`config.mk`:
```
export PLATFORM = asap7
export DESIGN_NAME = gth_tmds_lane_gearbox
export DESIGN_NICKNAME = d
export VERILOG_FILES = /design/src/rtl/gth_tmds_lane_gearbox.sv
export SDC_FILE = /design/constraint.sdc
export NUM_CORES = 1
export LEC_CHECK = 0
export ABC_AREA = 1
export BUFFER_PORTS_ARGS = -buffer_cell BUFx2_ASAP7_75t_R
export CAP_MARGIN = 20
export CORE_AREA = 2.5 2.5 44.4 44.6
export CORNER = BC
export DETAILED_ROUTE_END_ITERATION = 8
export DIE_AREA = 0 0 46.9 47.1
export HOLD_SLACK_MARGIN = 15.0
export PLACE_DENSITY_LB_ADDON = 0.25
export SKIP_CTS_REPAIR_TIMING = 1
export SKIP_LAST_GASP = 1
export SLEW_MARGIN = 10
export SYNTH_ARGS = -nofsm -noshare
export SYNTH_HDL_FRONTEND = slang
export SYNTH_SLANG_ARGS = --single-unit
```
`constraint.sdc`:
```
# times in ps, capacitances in fF
create_clock -name clk -period 450 [get_ports clk]
set_input_delay 45 -clock clk [delete_from_list [all_inputs] [get_ports clk]]
set_output_delay 45 -clock clk [all_outputs]
set_load 1 [all_outputs]
```
`src/rtl/gth_tmds_lane_gearbox.sv`:
```
// TMDS symbol FIFO/packer feeding the GTH TX userdata bus: primes a beat FIFO, then
// emits one word per lane per txusrclk2 cycle, with an optional clock lane and per-lane inversion.
module gth_tmds_lane_gearbox #(
    parameter int NUM_CH        = 3,
    parameter int SYM_W         = 10,
    parameter int SYMS_PER_WORD = 2,
    parameter int FIFO_DEPTH    = 16,
    parameter int PRIME_LVL     = 4,
    parameter int CLK_LANE      = 1,
    parameter logic [NUM_CH+CLK_LANE-1:0] INV_MASK = '0,
    parameter logic [SYM_W-1:0] IDLE_SYM = 10'h354,
    localparam int TX_W  = SYM_W * SYMS_PER_WORD,
    localparam int LVL_W = $clog2(FIFO_DEPTH + 1)
) (
    input  logic                            clk,
    input  logic                            reset,
    input  logic                            tx_reset_done,
    input  logic [NUM_CH*TX_W-1:0]          sym_data,
    input  logic                            sym_valid,
    output logic                            sym_ready,
    output logic [(NUM_CH+CLK_LANE)*TX_W-1:0] tx_data,
    output logic                            tx_active,
    output logic [LVL_W-1:0]                fifo_level,
    output logic [15:0]                     underflow_cnt
);
    localparam int OUT_LANES = NUM_CH + CLK_LANE;
    localparam int BEAT_W    = NUM_CH * TX_W;
    localparam int OUT_W     = OUT_LANES * TX_W;
    localparam int PTR_W     = $clog2(FIFO_DEPTH);
    localparam logic [LVL_W-1:0] DEPTH_LVL = LVL_W'(FIFO_DEPTH);
    localparam logic [LVL_W-1:0] PRIME_THR = LVL_W'(PRIME_LVL);
    localparam logic [SYM_W-1:0] CLK_SYM   = {SYM_W{1'b1}} >> (SYM_W / 2);
    localparam logic [TX_W-1:0]  IDLE_WORD = {SYMS_PER_WORD{IDLE_SYM}};
    localparam logic [TX_W-1:0]  CLK_WORD  = {SYMS_PER_WORD{CLK_SYM}};

    typedef enum logic [1:0] {IDLE, PRIME, RUN} state_t;

    state_t             state_q, state_d;
    logic [LVL_W-1:0]   level_q, level_d;
    logic [PTR_W-1:0]   wr_ptr_q, wr_ptr_d, rd_ptr_q, rd_ptr_d;
    logic [15:0]        underflow_q, underflow_d;
    logic [OUT_W-1:0]   tx_data_q, tx_data_d;
    logic               tx_active_q, tx_active_d;
    logic [BEAT_W-1:0]  mem_q [FIFO_DEPTH];
    logic [OUT_W-1:0]   raw;
    logic [OUT_W-1:0]   inv_bits;
    logic               push, pop;

    assign sym_ready     = (state_q != IDLE) && (level_q < DEPTH_LVL);
    assign push          = sym_valid && sym_ready;
    assign pop           = (state_q == RUN) && (level_q != '0) && tx_reset_done;
    assign tx_data       = tx_data_q;
    assign tx_active     = tx_active_q;
    assign fifo_level    = level_q;
    assign underflow_cnt = underflow_q;

    always_comb begin
        state_d     = state_q;
        level_d     = level_q;
        wr_ptr_d    = wr_ptr_q;
        rd_ptr_d    = rd_ptr_q;
        underflow_d = underflow_q;
        raw         = '0;
        inv_bits    = '0;

        if (push) wr_ptr_d = wr_ptr_q + PTR_W'(1);
        if (pop)  rd_ptr_d = rd_ptr_q + PTR_W'(1);
        if (push && !pop)      level_d = level_q + LVL_W'(1);
        else if (pop && !push) level_d = level_q - LVL_W'(1);

        case (state_q)
            IDLE:    if (tx_reset_done) state_d = PRIME;
            PRIME:   if (level_q >= PRIME_THR) state_d = RUN;
            RUN:     state_d = RUN;
            default: state_d = IDLE;
        endcase

        if (state_q == RUN && tx_reset_done && level_q == '0 && underflow_q != 16'hFFFF)
            underflow_d = underflow_q + 16'd1;

        // Losing the GTH reset-done drops straight to IDLE and discards everything buffered
        if (!tx_reset_done) begin
            state_d  = IDLE;
            level_d  = '0;
            wr_ptr_d = '0;
            rd_ptr_d = '0;
        end

        for (int c = 0; c < NUM_CH; c++) raw[c*TX_W +: TX_W] = IDLE_WORD;
        if (pop) raw[BEAT_W-1:0] = mem_q[rd_ptr_q];
        for (int l = NUM_CH; l < OUT_LANES; l++)
            raw[l*TX_W +: TX_W] = (state_d != IDLE) ? CLK_WORD : '0;

        for (int l = 0; l < OUT_LANES; l++) inv_bits[l*TX_W +: TX_W] = {TX_W{INV_MASK[l]}};
        tx_data_d   = raw ^ inv_bits;
        tx_active_d = (state_d == RUN);
    end

    always_ff @(posedge clk or posedge reset) begin
        if (reset) begin
            state_q     <= IDLE;
            level_q     <= '0;
            wr_ptr_q    <= '0;
            rd_ptr_q    <= '0;
            underflow_q <= '0;
            tx_data_q   <= '0;
            tx_active_q <= 1'b0;
        end else begin
            state_q     <= state_d;
            level_q     <= level_d;
            wr_ptr_q    <= wr_ptr_d;
            rd_ptr_q    <= rd_ptr_d;
            underflow_q <= underflow_d;
            tx_data_q   <= tx_data_d;
            tx_active_q <= tx_active_d;
        end
    end

    always_ff @(posedge clk) begin
        if (push) mem_q[wr_ptr_q] <= sym_data;
    end
endmodule

```
---- After elaboration in Yosys (flattened, before gate mapping) ----
Memory sizes are Yosys's and may differ from the RTL's.
Cells that the tools add are included.
storage, ports and cells
  input bits .............................. 64
  bits in latches ......................... 0
  word-level logic and storage cells ...... 52
  memories ................................ 1
  flip-flop bits (word level) ............. 107
  output and inout bits ................... 103
  RAM bits ................................ 960
  memory bits (read-only) ................. 0
memory list
  memory  depth  width  rd ports  clocked after memory_dff  wr ports  RTL line  RTL
  mem_q   16     60     1         0                         1         44        logic [BEAT_W-1:0] mem_q [FIFO_DEPTH];
operators by class
  reductions and logical operators ........ 16
  mux-type cells .......................... 14
  shift operators ......................... 0
  $add $sub $neg .......................... 5
  equal/unequal tests ..................... 7
  multiply operators ...................... 0
  order comparisons ....................... 2
  div/mod/pow operators ................... 0
  bitwise operators ....................... 0
operators by type and width
  kind                                                 count
  2-to-1 mux 60 bit                                    1
  adder 16 x 1 -> 16 bit, second input constant        1
  2-to-1 mux 4 bit                                     4
  != test 16 bit, second input constant                1
  2-to-1 mux 15 bit                                    1
  2-to-1 mux 5 bit                                     3
  logical AND 1 bit                                    9
  adder 4 x 1 -> 4 bit, second input constant          2
  case mux 2 bit (3 select lines)                      1
  adder 5 x 1 -> 5 bit, second input constant          1
  >= comparator 5 x 3 -> 1 bit, second input constant  1
  logical NOT 5 bit                                    1
  less-than comparator 5 bit, second input constant    1
  nonzero test 5 bit                                   1
  subtractor 5 x 1 -> 5 bit, second input constant     1
  equality test 2 bit, second input constant           2
  2-to-1 mux 2 bit                                     2
  != test 2 x 1 -> 1 bit, second input constant        2
  nonzero test 2 bit                                   2
  != test 3 x 1 -> 1 bit, second input constant        1
  equality test 2 x 1 -> 1 bit, second input constant  1
  logical NOT 1 bit                                    2
  logical NOT 2 bit                                    1
  2-to-1 mux 1 bit                                     2

---- Longest topological paths before layout ----
Gate-level depths: netlist (run 1).
  depth after elaboration ................. 8
  mapped depth ............................ 12
  depth with buffers taken out ............ 12

---- Worst setup path before layout (run 1) ----
Ideal clock, no wire load.
  kind .................................... flip-flop to flip-flop
  start point ............................. reg level_q[2] (netlist: fifo_level[2])
  end point ............................... reg level_q[3] (netlist: fifo_level[3])
  data required time ...................... 434.0 ps
  setup time .............................. 16.0 ps
  path buffers ............................ 0
  period minus slack after synthesis ...... 291.6 ps
  cell stages (with the launch flop) ...... 13
  arrival time ............................ 275.5 ps
  path slack .............................. 158.4 ps
  cell sequence ........................... DFFASRHQNx1 AND3x1 AND3x4 INVx1 NAND2x2 AND2x4 INVx1 FAx1 FAx1 XOR2x2 NAND2x1 OA21x2 OAI22x1
between the ends
  longest elaborated chain between the ends .. 7
  elaborated cells on any way between the ends .. 16
  those cells by class .................... 2 x add/sub; 1 x order compare; 1 x eq/ne; 3 x mux; 9 x reduce/logical
ends and longest elaborated chain
  item                                                                                RTL line  RTL
  from (decl)                                                                         39        logic [LVL_W-1:0] level_q, level_d;
  from (signal assigned)                                                              110       level_q <= level_d;
  parallel branches: the longest is 7 deep, another holds less-than comparator 5 bit  n/a
Several ways; the timed one is not identified. The select of a mux whose other input is x is not followed.
A chain may end at the register's enable or synchronous reset.

---- Final worst setup path (run 1) ----
  start point ............................. reg rd_ptr_q[0]
  end point ............................... reg tx_data_q[9] (netlist: tx_data[9])
between the ends
  longest elaborated chain between the ends .. 2
ends and longest elaborated chain
  item                       RTL line  RTL
  from (decl)                40        logic [PTR_W-1:0] wr_ptr_q, wr_ptr_d, rd_ptr_q, rd_ptr_d;
  from (signal assigned)     112       rd_ptr_q <= rd_ptr_d;
  memory read (16 x 60 bit)  n/a
  2-to-1 mux 60 bit          90        if (pop) raw[BEAT_W-1:0] = mem_q[rd_ptr_q];
  via raw[9]                 45        logic [OUT_W-1:0] raw;
  to (signal assigned)       114       tx_data_q <= tx_data_d;
  to (decl)                  42        logic [OUT_W-1:0] tx_data_q, tx_data_d;
The timed path passes the listed nets, and every way through them passes these cells.

==> Flow_metrics.wiki, run 1 <==
{| class="wikitable"
! Metric !! Value
|-
| Result of the run || complete, but fails checks
|-
| Failing checks || slew limit
|-
| Area fraction in compound gates after synthesis || 0.320
|-
| Leading area contributor after synthesis || DFFHQNx1
|-
| Register bit total from synthesis || 1052
|-
| Standard-cell row count || around 160
|-
| Maximum clock insertion buffer count || 3
|-
| Die area || 2210 µm²
|-
| Buffer cell driving the clock tree root || BUFx8
|-
| Cell repeated most along the worst path || AO21x1
|-
| Pre-Repair DR Iteration Count || 4
|-
| Simple-Gate Fraction of Synth Area || 0.144
|-
| Worst max-slew margin expressed relative to the limit || -0.633
|-
| Placed cell count || 5634
|-
| Final wirelength || 16700 µm
|-
| Startpoint-to-endpoint class of the critical path || reg2reg
|-
| M2 GRT Util || 0.219
|-
| First-pass GRT wire length || 24300 µm
|-
| Violation count after the first detailed-routing iteration || between 700 and 800
|-
| Achievable Freq || 2230 MHz
|-
| Final nets || 5626
|-
| Leak || 523 nW
|-
| Global-route total usage across every layer || 0.0862
|-
| GR Util M3 || 0.168
|-
| TritonCTS clock tree || done
|-
| Cell types occupying the most area after synthesis || DFFHQNx1 40%, OA21x2 16%, AO21x1 15%, NAND2x1 9.4%, DFFASRHQNx1 5.0%
|-
| Filler-free cell count of the finished design || between 5000 and 6000
|-
| Die Span Y || 47.1 µm
|-
| Detailed Place HPWL || 9510 µm
|-
| CP max stage delay || 70 ps
|-
| Worst IR Drop VDD || between 5 and 6 mV
|-
| Max Slew Vio Count || about 150
|-
| Post-Synthesis Mean Instance Area || about 0.13 µm²
|-
| Number of port buffers || 156
|-
| Critical path peak fanout || ~160
|-
| Inserted Clock Buffers || 54
|-
| Min cycle time layout || about 450 ps
|-
| Depth of the CTS H-tree || 2
|-
| Total Negative Setup Slacks || 0 ps
|-
| Clk sink count || 1052
|-
| Critical Path AT || around 520 ps
|-
| Core Box Area || 1750 µm²
|-
| Cell count after synthesis || 5368
|-
| RSZ-0062 raised after global routing || false
|-
| Die boundary width || 46.9 µm
|-
| GPL Wtd Cong || about 0.55
|-
| Routed vias || 47203
|-
| Share of the synthesized area in the top cell type || 0.401
|-
| Kind of start point of the critical path || flop
|-
| Boundary Pins || about 170
|-
| Per-cell via count in the routed design || 7.88
|-
| Combinational family with the most area after synthesis || compound AO/OA/AOI/OAI gates
|-
| Standard cell area after detailed placement || 697 µm²
|-
| # Max-Cap Violations || 0
|-
| Total non-filler cell area in the finished layout || 740 µm²
|-
| Largest clock skew in the final design || 10.4 ps
|-
| Count of different cell masters after synthesis || 36
|-
| M4 Resource Use GR || 0.0184
|-
| Area of the mapped netlist || 698 µm²
|-
| Total power || 8.95 mW
|-
| Setup-failing EPs final || 0
|-
| Maximum number of pins on one net before global-route repair || 336
|-
| Ratio of final minimum period to clock period || 0.998
|-
| DRC violations left || 0
|-
| Final Hold Violating Endpoints || 0
|-
| Clock edge transition at the registers on the reported setup and hold paths || 17 ps
|-
| Routed wire per std cell || approximately 2.8 µm
|-
| Class of the tightest hold or removal check || in2reg
|-
| Endpoint type of the worst setup path || flop
|-
| Antenna diode instance count || 0
|-
| Synth Warn # || 1
|-
| Sequential element share of the synthesized area || 0.451
|-
| Xor/xnor share of the synthesized area || 0.000919
|-
| Utilization after layout || 0.423
|-
| Number of global-route vias before repair || roughly 40000
|-
| Overflow left after global routing || 0
|-
| Adder-Cell Fraction of Synth Area || 0.000585
|-
| Power Density || approximately 12000 nW/µm²
|-
| Required time of the worst setup path || roughly 520 ps
|-
| Number of nets with antenna violations after routing || 0
|-
| Clock Latency Late Sink || 88 ps
|-
| Critical-path cell list || BUFx24 -> BUFx24 -> AO21x1 -> AO21x1 -> AO21x1 -> AOI21x1 -> OR3x1
|-
| Fraction of layout cells with a size suffix above 1 || 0.313
|-
| Actual transition at the worst max-transition pin || 522 ps
|-
| Max stage delay cell, worst path || DFFASRHQNx1
|-
| Most crowded layer after global routing || M2
|-
| Area added between synthesis and finish || 6.03%
|-
| Starting utilization of the core area || 0.399
|}
metal layers:
layer,part of all wire,wire length (µm),vias up
M1,-,-,17980
M2,0.44,7350,27002
M3,0.47,7830,2050
M4,0.075,1240,171
M5,0.013,223,0
M6,0,0,0
M7,0,0,-
through the flow:
stage	setup slack (ps)	hold WS (ps)
floorplan	158	42.0
global placement	141	43.7
detailed placement	141	43.8
CTS	136	-31.9
global route	38.0	15.8
finish	0.931	22.9
power by group:
| part | switching [mW] | internal (mW) | total, mW | leakage, nW |
|---|---|---|---|---|
| clock network | 1.29 | 1.33 | 2.62 | 21.9 |
| logic | 0.978 | 1.07 | 2.05 | 361 |
| registers | 0.211 | 4.08 | 4.29 | 140 |
sequential cells by signal, indices dropped and copies added (netlist names):
register       cells
mem_q            960
tx_data           61
underflow_cnt     16
fifo_level         5
rd_ptr_q           4
wr_ptr_q           4
state_q            2
worst max-delay path: cells and delay by family (launching register included):
| family | cells | cell delay, ps |
|---|---|---|
| buffers and inverters | 2 | 62 |
| AOI/OAI and AO/OA | 4 | 110 |
| and+or+nand+nor | 1 | 17 |
| DFF | 1 | 70 |
final timing paths:
path,to,cells past startpoint,start,slack [ps]
worst max-delay path,tx_data[9],7,rd_ptr_q[0],0.9
worst min-delay path,mem_q[5][13],5,sym_data[13],23
worst max register to register,tx_data[9],7,rd_ptr_q[0],0.9
worst min register to register,underflow_cnt[10],1,underflow_cnt[10],44
max in group asynchronous,tx_data[43],8,reset,321
min in group asynchronous,rd_ptr_q[0],7,reset,30
Yosys cell counts:
| master | count |
|---|---|
| AO21x1 | 1183 |
| OA21x2 | 1065 |
| DFFHQNx1 | 960 |
| NAND2x1 | 751 |
| BUFx2 | 403 |
| INVx1 | 354 |
| NOR2x1 | 264 |
| DFFASRHQNx1 | 92 |
| AOI21x1 | 78 |
| BUFx6f | 77 |
| NAND2x2 | 18 |
| NAND3x1 | 18 |
| OR3x1 | 16 |
| OAI21x1 | 14 |
| AND2x2 | 13 |
| AND3x1 | 13 |
| BUFx3 | 10 |
| AND3x4 | 5 |
| BUFx4f | 4 |
| INVx2 | 4 |
| NOR3x1 | 4 |
| XOR2x2 | 4 |
| AND2x4 | 2 |
| FAx1 | 2 |
| NOR2x2 | 2 |
| OAI22x1 | 2 |
| AND4x1 | 1 |
| AO221x1 | 1 |
| BUFx4 | 1 |
| INVx3 | 1 |
| NAND3x2 | 1 |
| OA211x2 | 1 |
| OA31x2 | 1 |
| OR4x1 | 1 |
| TIEHIx1 | 1 |
| TIELOx1 | 1 |
layout make-up:
| type | count | area (µm²) |
|---|---|---|
| timing repair buffer | 531 | 45.4 |
| clock buffer | 82 | 20.8 |
| fill | 8637 | 1010 |
| clock inverter | 19 | 2.13 |
| sequential | 1052 | 315 |
| tie | 102 | 4.46 |
| tap | 388 | 11.3 |
| inverter | 359 | 15.9 |
| multi-input combinational | 3460 | 325 |
cell families (layout without fill, tap and decap cells):
family	after synthesis	in the layout
buffers and inverters	854	991
and+or+nand+nor	1109	1109
other	2	102
AOI/OAI and AO/OA	2345	2345
DFF	1052	1052
xor gates and xnor gates	4	4
adders and majority gates	2	2
layout by cell type, fill, tap and decap left out, types with 18 or more instances in the layout:
master	instances
DFFASRHQNx1	92
NAND2x1	751
OA21x2	1065
BUFx2	423
NAND3x1	18
BUFx3	63
DFFHQNx1	960
BUFx6f	52
AO21x1	1183
NAND2x2	18
AOI21x1	78
NOR2x1	264
TIEHIx1	92
INVx1	350
BUFx16f	52
Note: power is estimated with default switching activity, not from simulation.
==> run 2, diff against run 1 <==
--- a/config.mk
+++ b/config.mk
@@ -8,6 +8,8 @@
 export ABC_AREA = 1
 export BUFFER_PORTS_ARGS = -buffer_cell BUFx2_ASAP7_75t_R
 export CAP_MARGIN = 20
+export CELL_PAD_IN_SITES_DETAIL_PLACEMENT = 1
+export CELL_PAD_IN_SITES_GLOBAL_PLACEMENT = 1
 export CORE_AREA = 2.5 2.5 44.4 44.6
 export CORNER = BC
 export DETAILED_ROUTE_END_ITERATION = 8
==> constraint.sdc (replaced) <==
# times in ps, capacitances in fF
create_clock -name clk -period 450 [get_ports clk]
set_input_delay 45 -clock clk [delete_from_list [all_inputs] [get_ports clk]]
set_output_delay 45 -clock clk [all_outputs]
set_load 10 [all_outputs]
==> Flow_metrics.wiki, run 2 (synthesis results as in run 1) <==
{| class="wikitable"
! Metric !! Value
|-
| Power Density || about 12000 nW/µm²
|-
| Kind of start point of the critical path || flop
|-
| Depth of the CTS H-tree || 2
|-
| Pre-Repair DR Iteration Count || 4
|-
| Switching fraction of total power || 0.282
|-
| Actual transition at the worst max-transition pin || 287 ps
|-
| Class of the tightest hold or removal check || in2reg
|-
| Worst max-slew margin expressed relative to the limit || 0.102
|-
| Clock network fraction of design power || 0.301
|-
| Per-cell via count in the routed design || 7.84
|-
| Clk sink count || 1052
|-
| Standard-cell row count || around 160
|-
| Result of the run || finished clean
|-
| Max stage delay cell, worst path || DFFASRHQNx1
|-
| Fraction of power consumed by combinational cells || 0.233
|-
| Final Hold Violating Endpoints || 0
|-
| Max Slew Vio Count || 0
|-
| Critical Path AT || around 450 ps
|-
| Setup-failing EPs final || 0
|-
| Die area || around 2200 µm²
|-
| Ratio of final minimum period to clock period || 0.835
|-
| Filler-free cell count of the finished design || 5987
|-
| Required time of the worst setup path || 525 ps
|-
| Achievable Freq || approximately 2700 MHz
|-
| Sequential Power Share || 0.466
|-
| Worst IR Drop VDD || 5.45 mV
|-
| Overflow left after global routing || 0
|-
| Min cycle time layout || 376 ps
|-
| Antenna diode instance count || 0
|-
| Fraction of layout cells with a size suffix above 1 || 0.312
|-
| DRC violations left || 0
|-
| Endpoint type of the worst setup path || flop
|-
| Die boundary width || between 40 and 50 µm
|-
| First-pass GRT wire length || 25000 µm
|-
| Final wirelength || between 15000 and 20000 µm
|-
| GPL Wtd Cong || 0.550
|-
| M4 wirelength from detailed routing || 985 µm
|-
| Global-route total usage across every layer || 0.0887
|-
| Biggest register || mem_q
|-
| Boundary Pins || 167
|-
| Starting utilization of the core area || 0.399
|-
| Final nets || 5617
|-
| Total Negative Setup Slacks || 0 ps
|-
| Cell internal power dissipation || 6.60 mW
|-
| Die Span Y || 47.1 µm
|-
| Maximum number of pins on one net before global-route repair || 112
|-
| Clock edge transition at the registers on the reported setup and hold paths || 16 ps
|-
| Leak || 521 nW
|-
| Net Sw Power || between 2 and 3 mW
|-
| Slack of the critical path || 74.1 ps
|-
| Critical path peak fanout || 29
|-
| Utilization after layout || 0.423
|-
| Number of port buffers || approximately 160
|-
| Placed cell count || 5639
|-
| Length of routed wiring on M2 || between 7000 and 8000 µm
|-
| TritonCTS clock tree || done
|-
| Routed vias || 46922
|-
| Buffer cell driving the clock tree root || BUFx8
|-
| Number of flip-flops in the largest register || between 900 and 1000
|-
| RSZ-0062 raised after global routing || false
|-
| Top library cells by usage in the layout, fill and taps aside || 1183 x AO21x1, 1065 x OA21x2, 960 x DFFHQNx1
|-
| Amount of wire on M3 after detailed routing || 8340 µm
|-
| Critical-path cell list || AND3x1 -> AND3x4 -> INVx1 -> NAND2x2 -> BUFx3 -> INVx2 -> BUFx6f -> OA21x2
|-
| Violation count after the first detailed-routing iteration || 816
|-
| Routed wire per std cell || ~2.9 µm
|-
| Most common library cell in the layout ignoring fill and taps || AO21x1
|-
| Area added between synthesis and finish || 6.01%
|-
| Clock Latency Late Sink || between 80 and 90 ps
|-
| # Max-Cap Violations || 0
|-
| Startpoint-to-endpoint class of the critical path || reg2reg
|-
| Detailed Place HPWL || 10100 µm
|-
| Placement Setup Slack || 103 ps
|-
| Inserted Clock Buffers || 56
|-
| Maximum clock insertion buffer count || 3
|-
| Largest clock skew in the final design || 11.9 ps
|-
| CP max stage delay || between 50 and 60 ps
|-
| Number of nets with antenna violations after routing || 0
|-
| Core Box Area || 1750 µm²
|-
| Number of global-route vias before repair || around 42000
|}
## run 2: power by group through the flow
| stage | Combinational [mW] | Sequential [mW] | Clock, mW |
|---|---|---|---|
| 2_1_floorplan | 1.90 | 4.39 | 0 |
| 3_5_place_dp | 2.09 | 4.41 | 0 |
| 6_report | 2.14 | 4.29 | 2.77 |
| 4_1_cts | 2.10 | 4.29 | 2.80 |
| 3_3_place_gp | 2.08 | 4.41 | 0 |
| 5_1_grt | 2.24 | 4.30 | 2.89 |
## run 2: cell type report
type                       count  area (µm²)
inverter                     359        15.9
multi-input combinational   3460         325
timing repair buffer         520        43.2
clock buffer                  97        23.6
sequential                  1052         315
clock inverter                 9        1.36
fill                       10701        1010
tap                          388        11.3
tie                          102        4.46
## run 2: path summary, 6_finish.rpt
check | depth (start not counted) | slack (ps) | to | start
min in group asynchronous | 6 | 26 | tx_data[18] | reset
worst min-delay path | 5 | 21 | mem_q[6][33] | sym_data[33]
worst max-delay path | 8 | 74 | tx_data[0] | fifo_level[2]
max in group asynchronous | 7 | 336 | tx_data[25] | reset
worst min register to register | 1 | 44 | underflow_cnt[10] | underflow_cnt[10]
worst max register to register | 8 | 74 | tx_data[0] | fifo_level[2]
## run 2: routing by layer
metal / global-route usage / vias up / share of wire
M7: 0 / - / 0
M6: 0 / 0 / 0
M5: 0.0124 / 0 / 0.016
M4: 0.0178 / 209 / 0.057
M3: 0.182 / 1589 / 0.48
M2: 0.217 / 27158 / 0.44
M1: - / 17966 / -
## run 2: critical path: cells and delay by family, from the launching register on
| family | cells | cell delay, ps |
|---|---|---|
| DFF | 1 | 58 |
| AOI/OAI and AO/OA | 1 | 30 |
| buffers and inverters | 4 | 137 |
| and+or+nand+nor | 3 | 65 |
## run 2: per-stage QoR
step | cell area [µm²] | hold WS (ps) | power (mW)
3_5_place_dp | 698 | 44.2 | 6.51
6_report | 740 | 21.3 | 9.19
4_1_cts | 723 | -38.1 | 9.19
2_1_floorplan | 703 | 42.0 | 6.29
3_3_place_gp | 698 | 43.4 | 6.49
5_1_grt | 740 | 15.2 | 9.43
==> run 3, diff against run 2 <==
--- a/config.mk
+++ b/config.mk
@@ -5,15 +5,15 @@
 export SDC_FILE = /design/constraint.sdc
 export NUM_CORES = 1
 export LEC_CHECK = 0
-export ABC_AREA = 1
+export ABC_AREA = 0
 export BUFFER_PORTS_ARGS = -buffer_cell BUFx2_ASAP7_75t_R
 export CAP_MARGIN = 20
 export CELL_PAD_IN_SITES_DETAIL_PLACEMENT = 1
 export CELL_PAD_IN_SITES_GLOBAL_PLACEMENT = 1
-export CORE_AREA = 2.5 2.5 44.4 44.6
+export CORE_AREA = 2.5 2.5 44.5 44.7
 export CORNER = BC
 export DETAILED_ROUTE_END_ITERATION = 8
-export DIE_AREA = 0 0 46.9 47.1
+export DIE_AREA = 0 0 47 47.2
 export HOLD_SLACK_MARGIN = 15.0
 export PLACE_DENSITY_LB_ADDON = 0.25
 export SKIP_CTS_REPAIR_TIMING = 1
==> constraint.sdc (replaced) <==
# times in ps, capacitances in fF
create_clock -name clk -period 340 [get_ports clk]
set_input_delay 34 -clock clk [delete_from_list [all_inputs] [get_ports clk]]
set_output_delay 34 -clock clk [all_outputs]
set_load 10 [all_outputs]
==> Flow_metrics.wiki, run 3 <==
{| class="wikitable"
! Metric !! Value
|-
| Result of the run || complete, but fails checks
|-
| Failing checks || setup timing
|-
| Worst max-slew margin expressed relative to the limit || 0.0613
|-
| Biggest register || mem_q
|-
| Worst IR Drop VDD || between 7 and 8 mV
|-
| Boundary Pins || 167
|-
| Routed wire per std cell || roughly 2.8 µm
|-
| Synth Warn # || 1
|-
| Number of global-route vias before repair || 42414
|-
| Area fraction in compound gates after synthesis || 0.234
|-
| Violation count after the first detailed-routing iteration || 1024
|-
| Fill cell instance count of the final layout || 10850
|-
| Ratio of final minimum period to clock period || 1.02
|-
| Leak || 521 nW
|-
| Kind of start point of the critical path || flop
|-
| Final wirelength || 17600 µm
|-
| Final Hold Violating Endpoints || 0
|-
| Worst hold margin || 17.9 ps
|-
| Inserted Clock Buffers || 56
|-
| Number of flip-flops in the largest register || 960
|-
| Max Slew Vio Count || 0
|-
| Largest clock skew in the final design || 11.3 ps
|-
| Simple-Gate Fraction of Synth Area || 0.218
|-
| Switching fraction of total power || 0.262
|-
| Async set-or-reset flop fraction in the synthesized netlist || 0.0875
|-
| Slack of the critical path || -8.33 ps
|-
| RSZ-0062 raised after global routing || true
|-
| Startpoint-to-endpoint class of the critical path || reg2reg
|-
| FF-to-FF setup slack || -8 ps
|-
| First-pass GRT wire length || 25400 µm
|-
| Core Box Area || 1760 µm²
|-
| Buffer cell driving the clock tree root || BUFx8
|-
| Die Span Y || approximately 47 µm
|-
| Cell count after synthesis || between 5000 and 6000
|-
| Share of the synthesized area in the top cell type || 0.399
|-
| GPL Wtd Cong || 0.549
|-
| Sink of the worst hold path || mem_q[10][11]
|-
| Maximum number of pins on one net before global-route repair || 111
|-
| Fraction of layout cells with a size suffix above 1 || 0.283
|-
| Fraction of power consumed by combinational cells || 0.176
|-
| Clock Latency Late Sink || 87 ps
|-
| Clk sink count || 1052
|-
| Filler-free cell count of the finished design || 6207
|-
| Area of the mapped netlist || 701 µm²
|-
| Depth of the CTS H-tree || 2
|-
| Register bit total from synthesis || between 1000 and 1500
|-
| Critical path peak fanout || 110
|-
| DRC violations left || 0
|-
| Most used flip-flop cell after synthesis || DFFHQNx1
|-
| Sequential element share of the synthesized area || 0.449
|-
| Cell internal power dissipation || 8.35 mW
|-
| Sequential Power Share || 0.506
|-
| Leading area contributor after synthesis || DFFHQNx1
|-
| Combinational family with the most area after synthesis || compound AO/OA/AOI/OAI gates
|-
| Net Sw Power || 2.96 mW
|-
| Starting utilization of the core area || 0.399
|-
| Class of the tightest hold or removal check || in2reg
|-
| Routed vias || 48308
|-
| Critical Path AT || between 400 and 500 ps
|-
| Clock network fraction of design power || 0.318
|-
| Required time of the worst setup path || 409 ps
|-
| Top library cells by usage in the layout, fill and taps aside || 960 x DFFHQNx1, 920 x AO21x1, 658 x NOR2x1
|-
| Cell types occupying the most area after synthesis || DFFHQNx1 40%, AO21x1 11%, NOR2x1 8.2%, OA211x2 7.5%, NAND2x1 7.1%
|-
| Xor/xnor share of the synthesized area || 0.00320
|-
| Count of cells along the worst hold path || 5
|-
| Setup-failing EPs final || 5
|-
| Number of port buffers || 156
|-
| Most frequently used cell type in the post-synthesis netlist || DFFHQNx1
|-
| TritonCTS clock tree || done
|-
| Power Density || between 15000 and 20000 nW/µm²
|-
| Achievable Freq || between 2000 and 3000 MHz
|-
| Global-route total usage across every layer || 0.0905
|-
| Maximum clock insertion buffer count || 3
|-
| Actual transition at the worst max-transition pin || roughly 300 ps
|-
| Most common library cell in the layout ignoring fill and taps || DFFHQNx1
|-
| Placed cell count || a little under 6000
|-
| Pre-Repair DR Iteration Count || 4
|-
| Area added between synthesis and finish || 7.08%
|-
| Count of different cell masters after synthesis || 35
|-
| Detailed Place HPWL || roughly 11000 µm
|-
| Endpoint type of the worst setup path || flop
|-
| FF-to-FF path depth || 7
|-
| Standard-cell row count || 155
|-
| Startpoint of the worst register-to-register path || rd_ptr_q[0]
|-
| Die boundary width || 47 µm
|-
| Overflow left after global routing || 0
|-
| Antenna diode instance count || 0
|-
| Placement Setup Slack || 59.6 ps
|-
| Crit Reg-Reg Endpoint || tx_data[3]
|-
| Adder-Cell Fraction of Synth Area || 0.000582
|-
| Final nets || 5838
|-
| Die area || around 2200 µm²
|-
| Most frequent cells after synthesis || 960 x DFFHQNx1, 920 x AO21x1, 658 x NOR2x1
|-
| Launch point of the worst hold path || sym_data[11]
|-
| # Max-Cap Violations || 0
|-
| Post-Synthesis Mean Instance Area || 0.128 µm²
|-
| Number of nets with antenna violations after routing || 0
|-
| Total Negative Setup Slacks || -32.3 ps
|-
| Min cycle time layout || 348 ps
|-
| Per-cell via count in the routed design || a little under 8
|-
| Clock edge transition at the registers on the reported setup and hold paths || 17 ps
|}
[run 3: worst max-delay path by stage]
stage | from | end | slack [ps] | cells after the start
floorplan | fifo_level[2] | fifo_level[3] | 74 | 10
global placement | state_q[1] | fifo_level[3] | 63 | 9
detailed placement | state_q[1] | fifo_level[3] | 60 | 9
CTS | state_q[1] | fifo_level[3] | 53 | 9
global route | rd_ptr_q[0] | tx_data[3] | -2 | 7
finish | rd_ptr_q[0] | tx_data[3] | -8 | 7
[run 3: cell type report]
cell class / instances / area, µm² / share of cell area
Timing Repair Buffer: 627 / 52.5 / 0.0700
Inverter: 524 / 23.0 / 0.0307
Sequential cell: 1052 / 315 / 0.419
Clock inverter: 17 / 1.74 / 0.00231
Tap cell: 388 / 11.3 / 0.0151
Clock buffer: 88 / 22.3 / 0.0297
Multi-Input combinational cell: 3409 / 321 / 0.427
Tie cell: 102 / 4.46 / 0.00594
[run 3: metal layers]
metal  part of all wire  GRT usage  wire [µm]
M2                 0.44      0.227       7700
M3                 0.48      0.182       8430
M4                0.067     0.0161       1180
M5                0.019     0.0134        340
M6                    0          0          0
M7                    0          0          0
[run 3: power by group through the flow]
stage | combinational (mW) | sequential [mW] | clock [mW]
6_report | 2.00 | 5.73 | 3.60
5_1_grt | 2.09 | 5.74 | 3.77
4_1_cts | 1.92 | 5.73 | 3.64
3_5_place_dp | 1.91 | 5.89 | 0
3_3_place_gp | 1.89 | 5.89 | 0
2_1_floorplan | 1.72 | 5.86 | 0
[run 3: critical path: stages (launching register included)]
cell and delay (ps):
DFFASRHQNx1 46, BUFx6f 21, BUFx24 38, NAND2x1 42, OA211x2 25, AO21x1 14
OA21x2 16, AO21x1 13
[run 3: cell families (layout without fill, tap and decap cells)]
| logic type | Yosys count | after routing |
|---|---|---|
| AOI/OAI and AO/OA | 1668 | 1668 |
| xor gates and xnor gates | 14 | 14 |
| adders and majority gates | 2 | 2 |
| buffers and inverters | 1026 | 1256 |
| DFF | 1052 | 1052 |
| other | 2 | 102 |
| and+or+nand+nor | 1725 | 1725 |
[run 3: metrics by stage]
stage | power [mW] | util | cell area, µm²
2_1_floorplan | 7.58 | - | 706
3_3_place_gp | 7.78 | 0.401 | 704
3_5_place_dp | 7.80 | 0.401 | 704
4_1_cts | 11.3 | 0.415 | 729
5_1_grt | 11.6 | 0.428 | 751
6_report | 11.3 | 0.428 | 751
